`src/rtl/method_call_arbiter_if.sv`:
```
// Requester-side and method-side signals of the shared-method arbiter.
interface method_call_arbiter_if #(
  parameter int unsigned N  = 4,
  parameter int unsigned AW = 32,
  parameter int unsigned DW = 32
);
  localparam int unsigned IW = $clog2(N);

  logic [N-1:0]    r_req;
  logic [N*AW-1:0] r_arg;
  logic [N-1:0]    r_busy;
  logic [N-1:0]    r_done;
  logic [N-1:0]    r_timeout;
  logic [DW-1:0]   r_return;
  logic            m_req;
  logic [AW-1:0]   m_arg;
  logic            m_busy;
  logic [DW-1:0]   m_return;
  logic [IW-1:0]   grant_id;

  // Arbiter side.
  modport master (
    input  r_req, r_arg, m_busy, m_return,
    output r_busy, r_done, r_timeout, r_return, m_req, m_arg, grant_id
  );

  // Requesters plus callee side.
  modport slave (
    output r_req, r_arg, m_busy, m_return,
    input  r_busy, r_done, r_timeout, r_return, m_req, m_arg, grant_id
  );
endinterface

```
`src/rtl/method_call_arbiter.sv`:
```
// Round-robin arbiter sharing one method instance (req/busy/return protocol) among N
// requesters, with a per-call cycle timeout.
module method_call_arbiter #(
  parameter int unsigned N       = 4,
  parameter int unsigned AW      = 32,
  parameter int unsigned DW      = 32,
  parameter int unsigned TIMEOUT = 1000000
) (
  input logic                   clk,
  input logic                   reset,
  method_call_arbiter_if.master bus
);
  localparam int unsigned IW = $clog2(N);
  // A disabled timeout still keeps a 1-bit counter so no zero-width vector appears.
  localparam int unsigned CW = (TIMEOUT == 0) ? 1 : $clog2(TIMEOUT + 1);

  typedef enum logic [2:0] {StIdle, StIssue, StWaitStart, StWaitDone, StResp} state_e;

  state_e        r_state, w_state_d;
  logic [IW-1:0] r_ptr, w_ptr_d;
  logic [IW-1:0] r_grant, w_grant_d;
  logic [CW-1:0] r_cnt, w_cnt_d;
  logic [N-1:0]  r_busy, w_busy_d;
  logic [N-1:0]  r_done, w_done_d;
  logic [N-1:0]  r_tmo, w_tmo_d;
  logic [DW-1:0] r_ret, w_ret_d;
  logic          r_mreq, w_mreq_d;
  logic [AW-1:0] r_marg, w_marg_d;

  logic          w_found;
  logic [IW-1:0] w_sel;
  logic [31:0]   w_cnt_inc;
  logic          w_cnt_hit;

  // Round-robin pick: first requester at or after the pointer, wrapping modulo N.
  always_comb begin
    w_found = 1'b0;
    w_sel   = '0;
    for (int unsigned i = 0; i < N; i++) begin
      if (!w_found && bus.r_req[IW'((32'(r_ptr) + i) % N)]) begin
        w_found = 1'b1;
        w_sel   = IW'((32'(r_ptr) + i) % N);
      end
    end
  end

  // Timeout fires when the count after this WAIT_DONE cycle reaches TIMEOUT.
  assign w_cnt_inc = 32'(r_cnt) + 32'd1;
  assign w_cnt_hit = (TIMEOUT != 0) && (w_cnt_inc >= TIMEOUT);

  // Next-state and next-output logic.
  always_comb begin
    w_state_d = r_state;
    w_ptr_d   = r_ptr;
    w_grant_d = r_grant;
    w_cnt_d   = r_cnt;
    w_busy_d  = r_busy;
    w_done_d  = '0;
    w_tmo_d   = '0;
    w_ret_d   = r_ret;
    w_mreq_d  = 1'b0;
    w_marg_d  = r_marg;
    unique case (r_state)
      StIdle: begin
        if (w_found) begin
          w_grant_d        = w_sel;
          w_marg_d         = bus.r_arg[w_sel*AW +: AW];
          w_busy_d[w_sel]  = 1'b1;
          w_mreq_d         = 1'b1;  // registered, so m_req is high exactly during ISSUE
          w_state_d        = StIssue;
        end
      end
      StIssue: begin
        w_cnt_d   = '0;
        w_state_d = StWaitStart;
      end
      StWaitStart: begin
        w_state_d = StWaitDone;
      end
      StWaitDone: begin
        if (r_cnt != '1) begin
          w_cnt_d = r_cnt + CW'(1);
        end
        // Completion takes priority over a coincident timeout.
        if (!bus.m_busy) begin
          w_ret_d           = bus.m_return;
          w_done_d[r_grant] = 1'b1;
          w_state_d         = StResp;
        end else if (w_cnt_hit) begin
          w_tmo_d[r_grant]  = 1'b1;
          w_state_d         = StResp;
        end
      end
      StResp: begin
        w_busy_d[r_grant] = 1'b0;
        w_ptr_d           = (r_grant == IW'(N - 1)) ? '0 : r_grant + IW'(1);
        w_state_d         = StIdle;
      end
      default: begin
        w_state_d = StIdle;
      end
    endcase
  end

  // State and registered outputs; async reset discards any in-flight call.
  always_ff @(posedge clk or negedge reset) begin
    if (!reset) begin
      r_state <= StIdle;
      r_ptr   <= '0;
      r_grant <= '0;
      r_cnt   <= '0;
      r_busy  <= '0;
      r_done  <= '0;
      r_tmo   <= '0;
      r_ret   <= '0;
      r_mreq  <= 1'b0;
      r_marg  <= '0;
    end else begin
      r_state <= w_state_d;
      r_ptr   <= w_ptr_d;
      r_grant <= w_grant_d;
      r_cnt   <= w_cnt_d;
      r_busy  <= w_busy_d;
      r_done  <= w_done_d;
      r_tmo   <= w_tmo_d;
      r_ret   <= w_ret_d;
      r_mreq  <= w_mreq_d;
      r_marg  <= w_marg_d;
    end
  end

  assign bus.r_busy    = r_busy;
  assign bus.r_done    = r_done;
  assign bus.r_timeout = r_tmo;
  assign bus.r_return  = r_ret;
  assign bus.m_req     = r_mreq;
  assign bus.m_arg     = r_marg;
  assign bus.grant_id  = r_grant;
endmodule

```
`src/flat_wrapper.sv`:
```
// flat-port wrapper written by rule: the top's interface ports become plain ports
module method_call_arbiter_flat 
#(
  parameter int unsigned N       = 4,
  parameter int unsigned AW      = 32,
  parameter int unsigned DW      = 32,
  parameter int unsigned TIMEOUT = 1000000
)
  (clk, reset, bus_r_req, bus_r_arg, bus_m_busy, bus_m_return, bus_r_busy, bus_r_done, bus_r_timeout, bus_r_return, bus_m_req, bus_m_arg, bus_grant_id);
  method_call_arbiter_if #(.N(N), .AW(AW), .DW(DW)) bus_i ();
  input logic clk;
  input logic reset;
  input wire logic [$bits(bus_i.r_req)-1:0] bus_r_req;
  input wire logic [$bits(bus_i.r_arg)-1:0] bus_r_arg;
  input wire logic [$bits(bus_i.m_busy)-1:0] bus_m_busy;
  input wire logic [$bits(bus_i.m_return)-1:0] bus_m_return;
  output wire logic [$bits(bus_i.r_busy)-1:0] bus_r_busy;
  output wire logic [$bits(bus_i.r_done)-1:0] bus_r_done;
  output wire logic [$bits(bus_i.r_timeout)-1:0] bus_r_timeout;
  output wire logic [$bits(bus_i.r_return)-1:0] bus_r_return;
  output wire logic [$bits(bus_i.m_req)-1:0] bus_m_req;
  output wire logic [$bits(bus_i.m_arg)-1:0] bus_m_arg;
  output wire logic [$bits(bus_i.grant_id)-1:0] bus_grant_id;
  assign bus_i.r_req = bus_r_req;
  assign bus_i.r_arg = bus_r_arg;
  assign bus_i.m_busy = bus_m_busy;
  assign bus_i.m_return = bus_m_return;
  assign bus_r_busy = bus_i.r_busy;
  assign bus_r_done = bus_i.r_done;
  assign bus_r_timeout = bus_i.r_timeout;
  assign bus_r_return = bus_i.r_return;
  assign bus_m_req = bus_i.m_req;
  assign bus_m_arg = bus_i.m_arg;
  assign bus_grant_id = bus_i.grant_id;
  method_call_arbiter #(.N(N), .AW(AW), .DW(DW), .TIMEOUT(TIMEOUT)) u_core (.clk(clk), .reset(reset), .bus(bus_i));
endmodule
```
`config.mk`:
```
export PLATFORM = asap7
export DESIGN_NAME = method_call_arbiter_flat
export DESIGN_NICKNAME = d
export VERILOG_FILES = /design/src/rtl/method_call_arbiter_if.sv /design/src/rtl/method_call_arbiter.sv /design/src/flat_wrapper.sv
export SDC_FILE = /design/constraint.sdc
export NUM_CORES = 1
export LEC_CHECK = 0
export BUFFER_PORTS_ARGS = -buffer_cell BUFx2_ASAP7_75t_R
export CAP_MARGIN = 20
export CORE_AREA = 1 1 18.2 11.6
export CORNER = TC
export DETAILED_ROUTE_END_ITERATION = 8
export DIE_AREA = 0 0 19.2 12.6
export GPL_TIMING_DRIVEN = 0
export PLACE_DENSITY_LB_ADDON = 0.15
export SLEW_MARGIN = 20
export SYNTH_ARGS = -nofsm -noshare
export SYNTH_HDL_FRONTEND = slang
export SYNTH_SLANG_ARGS = --single-unit
```
`constraint.sdc`:
```
# times in ps, capacitances in fF
create_clock -name clk -period 610 [get_ports clk]
set_input_delay 183 -clock clk [delete_from_list [all_inputs] [get_ports clk]]
set_output_delay 183 -clock clk [all_outputs]
set_load 0.5 [all_outputs]
```
`asap7_excerpts/config.mk`:
```
# Some lines of asap7/config.mk
# A value set with ?= is a default, which the design's own settings replace.
export DONT_USE_CELLS          = *x1p*_ASAP7* *xp*_ASAP7*
export DONT_USE_CELLS          += SDF* ICG*
export PLACE_DENSITY ?= 0.60
export MIN_ROUTING_LAYER       ?= M2
export MIN_CLK_ROUTING_LAYER   ?= M4
export MAX_ROUTING_LAYER       ?= M7
```
`asap7_excerpts/tech.lef`:
```
# Some lines of asap7/lef/asap7_tech_1x_201209.lef
LAYER M2
  TYPE ROUTING ;
  DIRECTION HORIZONTAL ;
  WIDTH 0.018 ;
  PITCH 0.045 0.036 ;
END M2
LAYER M3
  TYPE ROUTING ;
  DIRECTION VERTICAL ;
  PITCH 0.036 ;
  WIDTH 0.018 ;
END M3
LAYER M4
  TYPE ROUTING ;
  DIRECTION HORIZONTAL ;
  PITCH 0.048 ;
  WIDTH 0.024 ;
END M4
LAYER M5
  TYPE ROUTING ;
  DIRECTION VERTICAL ;
  PITCH 0.048 ;
  WIDTH 0.024 ;
END M5
LAYER M6
  TYPE ROUTING ;
  DIRECTION HORIZONTAL ;
  PITCH 0.064 ;
  WIDTH 0.032 ;
END M6
LAYER M7
  TYPE ROUTING ;
  DIRECTION VERTICAL ;
  PITCH 0.064 ;
  WIDTH 0.032 ;
  TYPE ROUTING ;
  DIRECTION VERTICAL ;
END M7
# Some lines of asap7/lef/asap7sc7p5t_28_R_1x_220121a.lef
SITE asap7sc7p5t
  CLASS CORE ;
  SIZE 0.054 BY 0.270 ;
END asap7sc7p5t
```
`asap7_excerpts/setRC.tcl`:
```
# Some lines of asap7/setRC.tcl
# kohm/um and fF/um, for estimates until the routed wires are extracted.
set_layer_rc -layer M2 -resistance 4.62311E-02 -capacitance 1.84542E-01
set_layer_rc -layer M3 -resistance 3.63251E-02 -capacitance 1.53955E-01
set_layer_rc -layer M4 -resistance 2.03083E-02 -capacitance 1.89434E-01
set_layer_rc -layer M5 -resistance 1.93005E-02 -capacitance 1.71593E-01
set_layer_rc -layer M6 -resistance 1.18619E-02 -capacitance 1.76146E-01
set_layer_rc -layer M7 -resistance 1.25311E-02 -capacitance 1.47030E-01
set_wire_rc -signal -resistance 3.23151E-02 -capacitance 1.73323E-01
set_wire_rc -clock -resistance 5.13971E-02 -capacitance 1.44549E-01
```
`asap7_excerpts/cells.lib`:
```
/* An excerpt, not the whole library; the values are those that the flow read. Cells: for some kinds
   of gate, the type with the most total area after synthesis (run 1). Some cells of the worst setup
   path after synthesis (run 1) are included. Some of that path's arcs have their delay table, with
   only the index points near the path's slews and loads. Where several tables fit an arc's edges,
   the slowest sets its delay; tables that set no delay on this path are left out. Units and nominal
   conditions, the same in each file, are given once. Other cells, attributes and tables are
   omitted. */
/* asap7/lib/NLDM/asap7sc7p5t_AO_RVT_TT_nldm_211120.lib.gz */
library (asap7sc7p5t_AO_RVT_TT_nldm_211120) {
  delay_model : table_lookup;
  capacitive_load_unit (1,ff);
  leakage_power_unit : "1pW";
  time_unit : "1ps";
  voltage_unit : "1V";
  nom_temperature : 25;
  nom_voltage : 0.7;
  operating_conditions (PVT_0P7V_25C) {
    process : 1;
    temperature : 25;
    voltage : 0.7;
  }
  lu_table_template (delay_template_7x7_x1) {
    variable_1 : input_net_transition;
    variable_2 : total_output_net_capacitance;
  }
  cell (AO21x1_ASAP7_75t_R) {
    area : 0.08748;
    leakage_power () {
      value : 121.333;
    }
    pin (Y) {
      direction : output;
      function : "(A1 * A2) + (B)";
      max_capacitance : 46.08;
    }
    pin (A1) {
      direction : input;
      capacitance : 0.556025;
      rise_capacitance : 0.556025;
      fall_capacitance : 0.547479;
    }
    pin (A2) {
      direction : input;
      capacitance : 0.57002;
      rise_capacitance : 0.57002;
      fall_capacitance : 0.56961;
    }
    pin (B) {
      direction : input;
      capacitance : 0.570737;
      rise_capacitance : 0.56451;
      fall_capacitance : 0.570737;
    }
  }
  cell (AO221x1_ASAP7_75t_R) {
    area : 0.1458;
    pin (Y) {
      direction : output;
      function : "(A1 * A2) + (B1 * B2) + (C)";
      max_capacitance : 46.08;
      timing () {
        related_pin : "B1";
        timing_sense : positive_unate;
        timing_type : combinational;
        when : "(A1 * !A2 * B2 * !C)";
        cell_fall (delay_template_7x7_x1) {
          index_1 ("5, 10");
          index_2 ("0.72, 1.44, 2.88, 5.76");
          values ( \
            "26.8855, 30.4785, 36.3988, 46.6858", \
            "28.1389, 31.7204, 37.649, 47.9072" \
          );
        }
      }
    }
    pin (A1) {
      direction : input;
      capacitance : 0.47191;
      rise_capacitance : 0.464921;
      fall_capacitance : 0.47191;
    }
    pin (A2) {
      direction : input;
      capacitance : 0.437606;
      rise_capacitance : 0.435392;
      fall_capacitance : 0.437606;
    }
    pin (B1) {
      direction : input;
      capacitance : 0.517836;
      rise_capacitance : 0.517645;
      fall_capacitance : 0.517836;
    }
    pin (B2) {
      direction : input;
      capacitance : 0.484954;
      rise_capacitance : 0.484954;
      fall_capacitance : 0.479405;
    }
    pin (C) {
      direction : input;
      capacitance : 0.481658;
      rise_capacitance : 0.475252;
      fall_capacitance : 0.481658;
    }
  }
}
/* asap7/lib/NLDM/asap7sc7p5t_INVBUF_RVT_TT_nldm_220122.lib.gz */
library (asap7sc7p5t_INVBUF_RVT_TT_nldm_211120) {
  lu_table_template (delay_template_7x7_x1) {
    variable_1 : input_net_transition;
    variable_2 : total_output_net_capacitance;
  }
  cell (BUFx2_ASAP7_75t_R) {
    area : 0.0729;
    pin (Y) {
      direction : output;
      function : "A";
      max_capacitance : 92.16;
      timing () {
        related_pin : "A";
        timing_sense : positive_unate;
        timing_type : combinational;
        cell_rise (delay_template_7x7_x1) {
          index_1 ("5, 10, 20, 40");
          index_2 ("2.88, 5.76");
          values ( \
            "20.4947, 26.5415", \
            "22.2233, 28.3809", \
            "25.515, 31.5351", \
            "31.04, 37.1229" \
          );
        }
      }
    }
    pin (A) {
      direction : input;
      capacitance : 0.534279;
      rise_capacitance : 0.534279;
      fall_capacitance : 0.53423;
    }
  }
  cell (INVx1_ASAP7_75t_R) {
    area : 0.04374;
    leakage_power () {
      value : 51.1588;
    }
    pin (Y) {
      direction : output;
      function : "!A";
      max_capacitance : 46.08;
      timing () {
        related_pin : "A";
        timing_sense : negative_unate;
        timing_type : combinational;
        cell_rise (delay_template_7x7_x1) {
          index_1 ("20, 40");
          index_2 ("1.44, 2.88, 5.76, 11.52");
          values ( \
            "15.2686, 21.1646, 32.4575, 55.0418", \
            "20.6986, 28.2361, 39.9619, 62.513" \
          );
        }
      }
    }
    pin (A) {
      direction : input;
      capacitance : 0.619928;
      rise_capacitance : 0.619928;
      fall_capacitance : 0.619647;
    }
  }
}
/* asap7/lib/NLDM/asap7sc7p5t_SEQ_RVT_TT_nldm_220123.lib */
library (asap7sc7p5t_SEQ_RVT_TT_nldm_220123) {
  cell (DFFASRHQNx1_ASAP7_75t_R) {
    area : 0.37908;
    leakage_power () {
      value : 288.555;
    }
    pin (QN) {
      direction : output;
      function : "IQN";
      max_capacitance : 46.08;
    }
    pin (CLK) {
      direction : input;
      capacitance : 0.462899;
      rise_capacitance : 0.462899;
      fall_capacitance : 0.461096;
    }
    pin (D) {
      direction : input;
      capacitance : 0.561679;
      rise_capacitance : 0.561679;
      fall_capacitance : 0.558755;
    }
    pin (RESETN) {
      direction : input;
      capacitance : 0.73979;
      rise_capacitance : 0.73979;
      fall_capacitance : 0.737324;
    }
    pin (SETN) {
      direction : input;
      capacitance : 1.07945;
      rise_capacitance : 1.07724;
      fall_capacitance : 1.07945;
    }
    ff (IQN,IQNN) {
      clear : "!SETN";
      clocked_on : "CLK";
      next_state : "!D";
      preset : "!RESETN";
    }
  }
}
/* asap7/lib/NLDM/asap7sc7p5t_SIMPLE_RVT_TT_nldm_211120.lib.gz */
library (asap7sc7p5t_SIMPLE_RVT_TT_nldm_211120) {
  lu_table_template (delay_template_7x7_x1) {
    variable_1 : input_net_transition;
    variable_2 : total_output_net_capacitance;
  }
  cell (AND2x2_ASAP7_75t_R) {
    area : 0.08748;
    leakage_power () {
      value : 149.786;
    }
    pin (Y) {
      direction : output;
      function : "(A * B)";
      max_capacitance : 92.16;
      timing () {
        related_pin : "B";
        timing_sense : positive_unate;
        timing_type : combinational;
        cell_rise (delay_template_7x7_x1) {
          index_1 ("20, 40, 80");
          index_2 ("1.44, 2.88, 5.76");
          values ( \
            "24.0901, 27.6689, 33.958", \
            "29.1856, 32.8519, 39.2134", \
            "35.9253, 39.6315, 46.0417" \
          );
        }
      }
    }
    pin (A) {
      direction : input;
      capacitance : 0.483326;
      rise_capacitance : 0.483326;
      fall_capacitance : 0.470103;
    }
    pin (B) {
      direction : input;
      capacitance : 0.526322;
      rise_capacitance : 0.526025;
      fall_capacitance : 0.526322;
    }
  }
}
```
# ---- Word-level counts from Yosys, hierarchy flattened
# Cells that the tools add are included.
dict set report totals {
  word_cells 91
  memories 0
  ramBits 0
  latch_bits 0
  register_bits 104
  romBits 0
  output_inout_bits 79
  in_bits 167
}
dict set report op_classes {
  order_cmp 9
  shifts 1
  add_sub_neg 6
  div_mod_pow 0
  bitwise 4
  n_eq_ne 9
  mul 0
  reduce_logical 16
  mux 36
}
# operator count
set ops {}
lappend ops {{variable part select 128 x 8 -> 32 bit} 1}
lappend ops {{one-hot mux 20 bit (2 select lines)} 1}
lappend ops {{>= comparator 32 x 20 -> 1 bit (second input constant)} 1}
lappend ops {{2-to-1 mux 4 bit} 6}
lappend ops {{adder 20 x 1 -> 21 bit (second input constant)} 1}
lappend ops {{adder 20 x 1 -> 20 bit (second input constant)} 1}
lappend ops {{2-to-1 mux 20 bit} 1}
lappend ops {{!= test 20 bit (second input constant)} 1}
lappend ops {{< comparator 2 x 3 -> 1 bit (second input constant)} 6}
lappend ops {{2-to-1 mux 1 bit} 12}
lappend ops {{one-hot mux 3 bit (4 select lines)} 1}
lappend ops {{2-to-1 mux 2 bit} 5}
lappend ops {{AND reduction 2 bit} 5}
lappend ops {{2-to-1 mux 3 bit} 3}
lappend ops {{binary-select mux 1 bit (select 2 bit)} 4}
lappend ops {{one-hot mux 4 bit (2 select lines)} 1}
lappend ops {{equality test 3 x 2 -> 1 bit (second input constant)} 2}
lappend ops {{logical AND 1 bit} 5}
lappend ops {{adder 2 x 1 -> 2 bit (second input constant)} 2}
lappend ops {{adder 2 bit (second input constant)} 2}
lappend ops {{AND 4 bit} 1}
lappend ops {{demux 1 bit (select 2 bit)} 2}
lappend ops {{>= comparator 2 x 1 -> 1 bit (second input constant)} 2}
lappend ops {{!= test 2 x 1 -> 1 bit (second input constant)} 2}
lappend ops {{other kinds (10)} 13}

# ---- Logic depth before layout (Yosys ltp)
# Gate-level depths: netlist (run 1).
dict set report logic_depth {
  depth_word 19
  depth_mapped 10
  ltp_nobuf 7
}

# ---- Worst setup path before layout (run 1)
# OpenSTA, ideal clock, no wires.
dict set report synth_path {
  path_type {input -> register}
  startpoint {in bus_r_req[3]}
  endpoint {reg u_core.r_marg[27], in the netlist u_core.bus.m_arg[27]}
  path_buffers 2
  required_time_ps 590.9
  setup_time_ps 19.1
  path_slack_ps 164.2
  arrival_ps 426.7
  cell_stages 9
  path_cell_list {BUFx2 > INVx1 > AO21x1 > AO221x1 > INVx1 > AND2x2 > BUFx2 > AO222x2 > AO21x1}
}
dict set report synth_via {
  elab_chain_len 13
  elab_cells_between_ends 24
  classes_between {shift (1); mux (16); reduce/logical (7)}
}
# item line_no
set synth_lines {}
lappend synth_lines {{start: declaration} flat_wrapper.sv:13} ;# input wire logic [$bits(bus_i.r_req)-1:0] bus_r_req;
lappend synth_lines {{binary-select mux 1 bit (select 2 bit)} method_call_arbiter.sv:40} ;# if (!w_found && bus.r_req[IW'((32'(r_ptr) + i) % N)]) begin
lappend synth_lines {{2-to-1 mux 1 bit (implied by the code)} method_call_arbiter.sv:40}
lappend synth_lines {{2-to-1 mux 1 bit} method_call_arbiter.sv:40}
lappend synth_lines {{logical NOT 1 bit} method_call_arbiter.sv:40}
lappend synth_lines {{logical AND 1 bit} method_call_arbiter.sv:40}
lappend synth_lines {{2-to-1 mux 1 bit} method_call_arbiter.sv:40}
lappend synth_lines {{logical NOT 1 bit} method_call_arbiter.sv:40}
lappend synth_lines {{logical AND 1 bit} method_call_arbiter.sv:40}
lappend synth_lines {{2-to-1 mux 1 bit} method_call_arbiter.sv:40}
lappend synth_lines {{logical NOT 1 bit} method_call_arbiter.sv:40}
lappend synth_lines {{logical AND 1 bit} method_call_arbiter.sv:40}
lappend synth_lines {{2-to-1 mux 2 bit or 2-to-1 mux 1 bit (tied branches)} method_call_arbiter.sv:40}
lappend synth_lines {{variable part select 128 x 8 -> 32 bit or AND reduction 2 bit (tied branches)} n/a}
lappend synth_lines {{end signal: assignment} method_call_arbiter.sv:128} ;# r_marg <= w_marg_d;
lappend synth_lines {{end: declaration} method_call_arbiter.sv:28} ;# logic [AW-1:0] r_marg, w_marg_d;
# Several ways; a longest one is shown, not always the timed one. The select of a mux whose other input is x is not followed.
# A chain may end at the register's enable or synchronous reset.

# ---- Worst setup path in the final report (run 1)
dict set report layout_path {
  startpoint {in bus_r_req[3]}
  endpoint {reg u_core.r_marg[30], in the netlist u_core.bus.m_arg[30]}
}
# The elaborated chain is that of the path after synthesis.

# ---- Cells and area after synthesis (run 1), for the excerpt's cell types
# lib_cell count total_area_um2
set synth_cells_by_type {}
lappend synth_cells_by_type {DFFASRHQNx1 104 39.424}
lappend synth_cells_by_type {AO21x1 115 10.060}
lappend synth_cells_by_type {AND2x2 47 4.112}
lappend synth_cells_by_type {INVx1 92 4.024}
lappend synth_cells_by_type {BUFx2 36 2.624}
lappend synth_cells_by_type {AO221x1 1 0.146}
lappend synth_cells_by_type {{other types (24)} 220 25.471}
lappend synth_cells_by_type {{all cells} 615 85.862}

# ---- Slew, load and delay along the worst setup path after synthesis (run 1)
# OpenSTA, ideal clock, no wires.
dict set report synth_launch {
  path_type {input -> register}
  port_arrival_ps 183.0
}
# lib_cell pins edge_in_out input_slew_ps fanout load_cap_fF arc_delay_ps t_out_ps
set synth_path_arcs {}
lappend synth_path_arcs {BUFx2 {A -> Y} {rise -> rise} 0.0 9 5.39 23.9 206.9}
lappend synth_path_arcs {INVx1 {A -> Y} {rise -> fall} 27.3 2 1.11 13.3 220.2}
lappend synth_path_arcs {AO21x1 {B -> Y} {fall -> fall} 14.2 1 0.52 22.3 242.5}
lappend synth_path_arcs {AO221x1 {B1 -> Y} {fall -> fall} 9.3 4 2.21 34.7 277.2}
lappend synth_path_arcs {INVx1 {A -> Y} {fall -> rise} 22.0 10 5.05 30.4 307.6}
lappend synth_path_arcs {AND2x2 {B -> Y} {rise -> rise} 47.4 9 4.83 38.4 346.0}
lappend synth_path_arcs {BUFx2 {A -> Y} {rise -> rise} 26.9 10 5.43 32.8 378.8}
lappend synth_path_arcs {AO222x2 {B1 -> Y} {rise -> rise} 27.7 1 0.57 30.2 409.0}
lappend synth_path_arcs {AO21x1 {A2 -> Y} {rise -> rise} 10.4 1 0.56 17.7 426.7}
dict set report synth_capture {
  arrival_ps 426.7
  required_time_ps 590.9
  path_slack_ps 164.2
}

==> metrics.md, run 1 <==
| Metric | Value |
|---|---|
| Die area | `roughly 240 sq um` |
| Setup repair after global routing missed its margin | `false` |
| Pleak | `between 80 and 90 nW` |
| Finished Core Util | `about two thirds` |
| Crit path buffers/inverters | `4` |
| Grt total ovfl | `0` |
| Mapped cell area | `between 80 and 90 sq um` |
| Final WS setup | `187 ps` |
| Crit-path max FO | `10` |
| Async SR Flop Fraction | `between 90% and 100%` |
| Area grow syn2layout | `32.9%` |
| Fmax | `about 2.4 GHz` |
| Non-Filler Instances | `between 1000 and 1500` |
| Top-level I/O count | `~250` |
| Vias per cell | `about 7.1` |
| # port buffers | `about 240` |
| Setup CP Type | `primary input to flop` |
| Combinational fraction of design power | `55.7%` |
| PwrDens | `roughly 8800 nW/um^2` |
| Vias | `between 7000 and 8000` |
| First-pass GRT wire length | `approximately 3.5 mm` |
| CTS tree | `done` |
| CP arrival | `about 470 ps` |
| Placer Congestion | `0.617` |
| Max VDD drop | `2.50 mV` |
| Reg clk slew, reported paths | `approximately 35 ps` |
| Latest clock arrival within the worst-skew pair | `just over 70 ps` |
| Post-DR wirelength/cell | `2.13 um` |
| Final TNS setup | `0 ps` |
| Fillers | `997` |
| Syn. warnings | `1` |
| M4 wire len | `between 300 and 400 um` |
| Largest net degree at the start of global routing | `47` |
| Clock power frac | `around an eighth` |
| Critical Path Max Stage Delay | `about 47 ps` |
| Placed cell area | `about 110 sq um` |
| Clk buf depth | `2` |
| Core ar. | `~180 sq um` |
| Worst-Margin Slew | `~80 ps` |
| Layout Nets | `1142` |
| Net Sw Frac | `a little under 40%` |
| Crit end category | `flop` |
| Minimum clock period | `423 ps` |
| Cell taking the most area after synthesis | `DFFASRHQNx1` |
| Final Hold Slack | `just under 60 ps` |
| Post-cts resize count | `0` |
| Top area cells in the synthesized netlist | `DFFASRHQNx1, AO21x1, AO222x2, AND2x2, INVx1` |
| Synth unique cells | `30` |
| CP top delay family | `buffers and inverters` |
| Die Ht | `12.6 um` |
| CTS Buf Count | `9` |
| Required @ worst endpoint | `between 600 and 700 ps` |
| Fin area | `about 110 sq um` |
| Crit-path slowest cell | `AND2x2` |
| Net Sw Power | `around 0.4 mW` |
| Hold Crit Class | `flop to flop` |
| Final Skew | `7.57 ps` |
| Critical-path cell list | `BUFx2, INVx1, AO21x1, AO221x1, INVx1, AND2x2, BUFx2, AO222x2, AO21x1` |
| Cts hold-fix bufs | `0` |
| Drt initial violations | `just over 200` |
| Internal | `between 0.6 and 0.7 mW` |
| CTS Sinks | `around 100` |
| Part of the Yosys area used for sequential elements | `between 40% and 50%` |
| Initial Util | `48.7%` |
| Relative slew slack | `approximately 75%` |
| Main flop type after synthesis | `DFFASRHQNx1` |
| Share of the synthesized area in the top cell type | `around 46%` |
| Final Max Tran Viols | `0` |
| DRT Pass-1 Iters | `4` |
| Routed wire length | `approximately 2.3 mm` |
| Syn Inst Count | `slightly above 600` |
| Pre-CTS setup slack | `around 120 ps` |
| Tot Pwr | `~1 mW` |
| Outcome | `complete, no violations` |
| Tcrit/Tclk final | `69.3%` |
| Average cell area after synthesis | `0.140 sq um` |
| Share of cells above drive strength 1 | `45.7%` |
| Clk root buf | `BUFx4` |
| Rows | `38` |
| Estimated wirelength of the detail-placed design | `between 1.5 and 2 mm` |
| Chip width | `approximately 19 um` |
| N_diodes | `0` |
| # setup viols final | `0` |
| Antenna-violating nets left | `0` |
| Number of cells after detailed placement | `1040` |
| # DRC | `0` |
| Fin. Hold Viols | `0` |
| Detailed-routed wire length on M3 | `approximately 890 um` |
| Vias in the first global route | `6599` |
| All-layer global routing usage | `approximately 11%` |
| Htree depth | `3` |
| Seq cells post-synth | `104` |
| MaxCap Viol Count | `0` |
| Reg power frac | `between 30 and 40%` |
| M2 WL | `about 900 um` |
| CP Launch Type | `primary input` |
| Setup bufs post-CTS | `0` |
[worst reg2reg max path, stage delays in order (launching register included)]
cell         delay (ps)
DFFASRHQNx1          86
OR5x1                58
BUFx6f               24
OR2x2                26
BUFx6f               21
NOR2x1               18
XNOR2x2              37
OR5x1                50
AOI21x1              23
OA21x2               27
[synth_stat cells, drive strengths merged, types with 2 or more instances]
master / instances
OR2: 6
DFFASRHQN: 104
AOI21: 9
OAI21: 12
OA211: 34
AND2: 47
AO222: 32
AO21: 117
OR3: 16
OR4: 7
OR5: 2
OA21: 16
INV: 92
OAI22: 6
NAND2: 7
BUF: 42
AND3: 9
XNOR2: 6
NOR2: 40
AO32: 4
[flip-flops by register name, indices dropped and copies added, names as in the netlist, 3 cells and up]
register / flops
u_core.bus.m_arg: 32
u_core.bus.r_busy: 4
u_core.bus.r_done: 4
u_core.bus.r_return: 32
u_core.bus.r_timeout: 4
u_core.r_cnt: 20
u_core.r_state: 3
[path summary, 6_finish.rpt]
check / endpoint / slack (ps) / cells after the start / startpoint
worst max-delay path: u_core.bus.m_arg[30] / 187 / 9 / bus_r_req[3]
worst min-delay path: u_core.r_cnt[19] / 59 / 1 / u_core.r_cnt[19]
worst max register to register: u_core.bus.r_timeout[3] / 226 / 9 / u_core.r_cnt[0]
worst min register to register: u_core.r_cnt[19] / 59 / 1 / u_core.r_cnt[19]
max in group asynchronous: u_core.bus.r_return[22] / 359 / 3 / reset
min in group asynchronous: u_core.bus.m_arg[24] / 110 / 1 / reset
[cell families after synthesis]
logic type,after synthesis,share of synthesized area (%)
AOI/OAI and AO/OA,232,29.8
xor gates and xnor gates,7,1.31
buffers and inverters,134,8.69
DFF,104,45.9
other,1,0.0509
and+or+nand+nor,137,14.3
[layout by cell type, fill, tap and decap left out, types with 7 or more instances in the layout]
cell         instances
AO21x1             115
OR4x1                7
INVx1               92
AO222x2             32
TIEHIx1            104
BUFx4               10
OR3x1               16
NAND2x1              7
AND2x2              47
OA211x2             34
OA21x2              16
NOR2x1              40
BUFx2              279
AND3x1               9
DFFASRHQNx1        104
AOI21x1              9
OAI21x1             12
[routing by layer]
metal / GRT usage [%] / up-vias / share of wire [%]
M6: 0 / 0 / 0
M5: 4.27 / 0 / 5.9
M3: 17.6 / 661 / 39
M2: 29.2 / 3901 / 39
M4: 5.25 / 153 / 16
M7: 0 / - / 0
M1: - / 2759 / -
[power groups by stage]
stage                     sequential (mW)  clock, mW  combinational, mW
after floorplan                     0.327          0              0.408
after global placement              0.332          0              0.553
after detailed placement            0.333          0              0.559
after CTS                           0.327      0.121              0.561
after global routing                0.331      0.127              0.590
final                               0.327      0.119              0.561
[cell type report]
| type | count | area (sq um) | share of cell area [%] |
|---|---|---|---|
| clock buffers | 9 | 0.919 | 0.805 |
| well taps | 76 | 2.22 | 1.94 |
| clock inverters | 7 | 1.90 | 1.66 |
| plain buffers | 42 | 3.44 | 3.02 |
| repair buffers | 246 | 18.7 | 16.4 |
| multi-input cells | 376 | 38.9 | 34.1 |
| tie cells | 104 | 4.55 | 3.99 |
| flip-flops and latches | 104 | 39.4 | 34.6 |
| inverters | 92 | 4.02 | 3.53 |
Note: power is estimated with default switching activity, not from simulation.
==> inputs of run 2 (changes only) <==
--- a/config.mk
+++ b/config.mk
@@ -7,10 +7,10 @@
 export LEC_CHECK = 0
 export BUFFER_PORTS_ARGS = -buffer_cell BUFx2_ASAP7_75t_R
 export CAP_MARGIN = 20
-export CORE_AREA = 1 1 18.2 11.6
+export CORE_AREA = 1 1 18.6 11.8
 export CORNER = TC
 export DETAILED_ROUTE_END_ITERATION = 8
-export DIE_AREA = 0 0 19.2 12.6
+export DIE_AREA = 0 0 19.6 12.8
 export GPL_TIMING_DRIVEN = 0
 export PLACE_DENSITY_LB_ADDON = 0.15
 export SLEW_MARGIN = 20
==> constraint.sdc (replaced) <==
# times in ps, capacitances in fF
create_clock -name clk -period 370 [get_ports clk]
set_input_delay 111 -clock clk [delete_from_list [all_inputs] [get_ports clk]]
set_output_delay 111 -clock clk [all_outputs]
set_load 0.5 [all_outputs]
==> run 2 against run 1 <==
  * Global-route usage decreased by 0.052 points
  * Clock-buffer cell count unchanged
  * Wire length increased by 3.8%
  * Die area increased by 3.7%
  * Sequential power increased by 64%
  * Worst setup slack got worse by 180 ps
  * First-iteration DRC count decreased by 7.8%
  * Final cell count increased by 0.85%
  * Via count increased by 0.88%
  * Flip-flop and latch count unchanged
  * Worst hold slack got worse by 10 ps
  * Largest cell class unchanged
  * Largest power group unchanged
==> metrics.md, run 2 (synthesis gave the netlist of run 1 again) <==
| Metric | Value |
|---|---|
| Fin. Hold Viols | `0` |
| Setup CP Type | `flop to flop` |
| Final WS setup | `approximately 9.9 ps` |
| Pleak | `slightly above 80 nW` |
| # setup viols final | `0` |
| Layout Nets | `between 1000 and 1500` |
| Rows | `39` |
| Clk buf depth | `2` |
| Fmax | `between 2 and 3 GHz` |
| Largest net degree at the start of global routing | `43` |
| Relative slew slack | `between 60% and 70%` |
| Final Max Tran Viols | `0` |
| N_diodes | `0` |
| CP Launch Point | `u_core.r_cnt[1]` |
| Internal | `1.01 mW` |
| Minimum clock period | `approximately 360 ps` |
| Final TNS setup | `0 ps` |
| Share of cells above drive strength 1 | `between 40 and 50%` |
| Htree depth | `3` |
| Crit-path max FO | `7` |
| Net Sw Frac | `just under 40%` |
| All-layer global routing usage | `between 10% and 20%` |
| Final Skew | `6.12 ps` |
| Worst-Margin Slew | `roughly 120 ps` |
| Net Sw Power | `roughly 0.65 mW` |
| Core ar. | `about 180 sq um` |
| Die Ht | `roughly 13 um` |
| Clock power frac | `~11%` |
| CTS tree | `done` |
| PwrDens | `between 10000 and 15000 nW/um^2` |
| Number of cells after detailed placement | `approximately 1000` |
| Vias in the first global route | `6675` |
| Reg power frac | `around a third` |
| Required @ worst endpoint | `between 400 and 500 ps` |
| Area grow syn2layout | `32.8%` |
| CP Launch Type | `flop` |
| Latest clock arrival within the worst-skew pair | `69 ps` |
| Chip width | `between 15 and 20 um` |
| CTS Buf Count | `9` |
| Commonest non-fill, non-tap cells in the layout | `BUFx2, AO21x1, DFFASRHQNx1, TIEHIx1, INVx1` |
| M2 WL | `about 940 um` |
| Drt initial violations | `between 150 and 200` |
| Max VDD drop | `~4.7 mV` |
| R2R cell count | `9` |
| # DRC | `0` |
| M4 wire len | `about 360 um` |
| Placer Congestion | `a little under 0.6` |
| Detailed-routed wire length on M3 | `864 um` |
| Die area | `251 sq um` |
| Grt total ovfl | `0` |
| Pre-CTS setup slack | `-32.3 ps` |
| CP arrival | `approximately 410 ps` |
| Most common cell after layout, fill and taps aside | `BUFx2` |
| # port buffers | `~240` |
| Combinational fraction of design power | `56.7%` |
| Clk root buf | `BUFx4` |
| Post-DR wirelength/cell | `2.19 um` |
| R2r setup slk | `~10 ps` |
| Vias per cell | `about 7.1` |
| Final Hold Slack | `between 40 and 50 ps` |
| Reg clk slew, reported paths | `between 30 and 40 ps` |
| Reg-to-Reg Start | `u_core.r_cnt[1]` |
| Initial Util | `between 40% and 50%` |
| Estimated wirelength of the detail-placed design | `1.84 mm` |
| Antenna-violating nets left | `0` |
| MaxCap Viol Count | `0` |
| Outcome | `complete, no violations` |
| Vias | `roughly 7500` |
| Top-level I/O count | `246` |
| Tcrit/Tclk final | `between 90 and 100%` |
| Routed wire length | `about 2.3 mm` |
| CTS Sinks | `about 100` |
| Hold Crit Class | `primary input to async pin` |
| First-pass GRT wire length | `about 3.5 mm` |
| Non-Filler Instances | `roughly 1100` |
| Crit end category | `flop` |
| DRT Pass-1 Iters | `4` |
==> run 2: repair_timing <==
item,in CTS,in global routing
setup buffers,3,3
cloned,0,1
hold buffers,0,0
endpoints found under the setup margin,14,15
pin swaps,3,4
gates resized for setup,2,3
==> run 2: layout make-up <==
| type | instances | area [sq um] |
|---|---|---|
| Fill cell | 1059 | 70.8 |
| Sequential cell | 104 | 39.4 |
| Multi-Input combinational cell | 376 | 39.1 |
| Timing Repair Buffer | 253 | 19.1 |
| Tie cell | 104 | 4.55 |
| Inverter | 92 | 4.04 |
| Buffer | 42 | 3.50 |
| Tap cell | 78 | 2.27 |
| Clock inverter | 7 | 1.18 |
| Clock buffer | 9 | 0.919 |
==> run 2: routing by layer <==
metal	share of wire (%)	up-vias	global-route usage, %
M5	7.5	2	5.20
M4	15	168	5.53
M7	0	-	0
M2	40	3972	28.9
M1	-	2773	-
M3	37	625	16.6
M6	0	0	0
==> run 2: per-stage QoR <==
stage          util, %  power [mW]  area, sq um
2_1_floorplan        -        1.21         90.4
3_3_place_gp      59.8        1.46          110
3_5_place_dp      60.1        1.47          111
4_1_cts           61.5        1.66          114
5_1_grt           61.7        1.73          114
6_report          61.7        1.66          114
==> run 2: path summary, 6_finish.rpt <==
path,end
min reg2reg,u_core.r_cnt[19]
min in group clk,u_core.r_cnt[19]
max reg2reg,u_core.bus.r_timeout[1]
max,u_core.bus.r_timeout[1]
max in group asynchronous,u_core.bus.r_return[27]
min,u_core.bus.m_arg[23]
==> run 2: power groups by stage <==
stage | registers (mW) | clock network, mW | logic, mW
floorplan | 0.539 | 0 | 0.673
global placement | 0.547 | 0 | 0.915
detailed placement | 0.548 | 0 | 0.922
CTS | 0.536 | 0.187 | 0.933
global route | 0.542 | 0.196 | 0.993
finish | 0.535 | 0.184 | 0.943
==> run 2: critical path, stage by stage, from the launching register on <==
cell	delay [ps]
DFFASRHQNx1	81
OR5x1	50
BUFx6f	22
OR2x2	24
BUFx6f	21
NOR2x2	13
XNOR2x2	36
OR5x1	40
AOI21x1	24
OA21x2	28
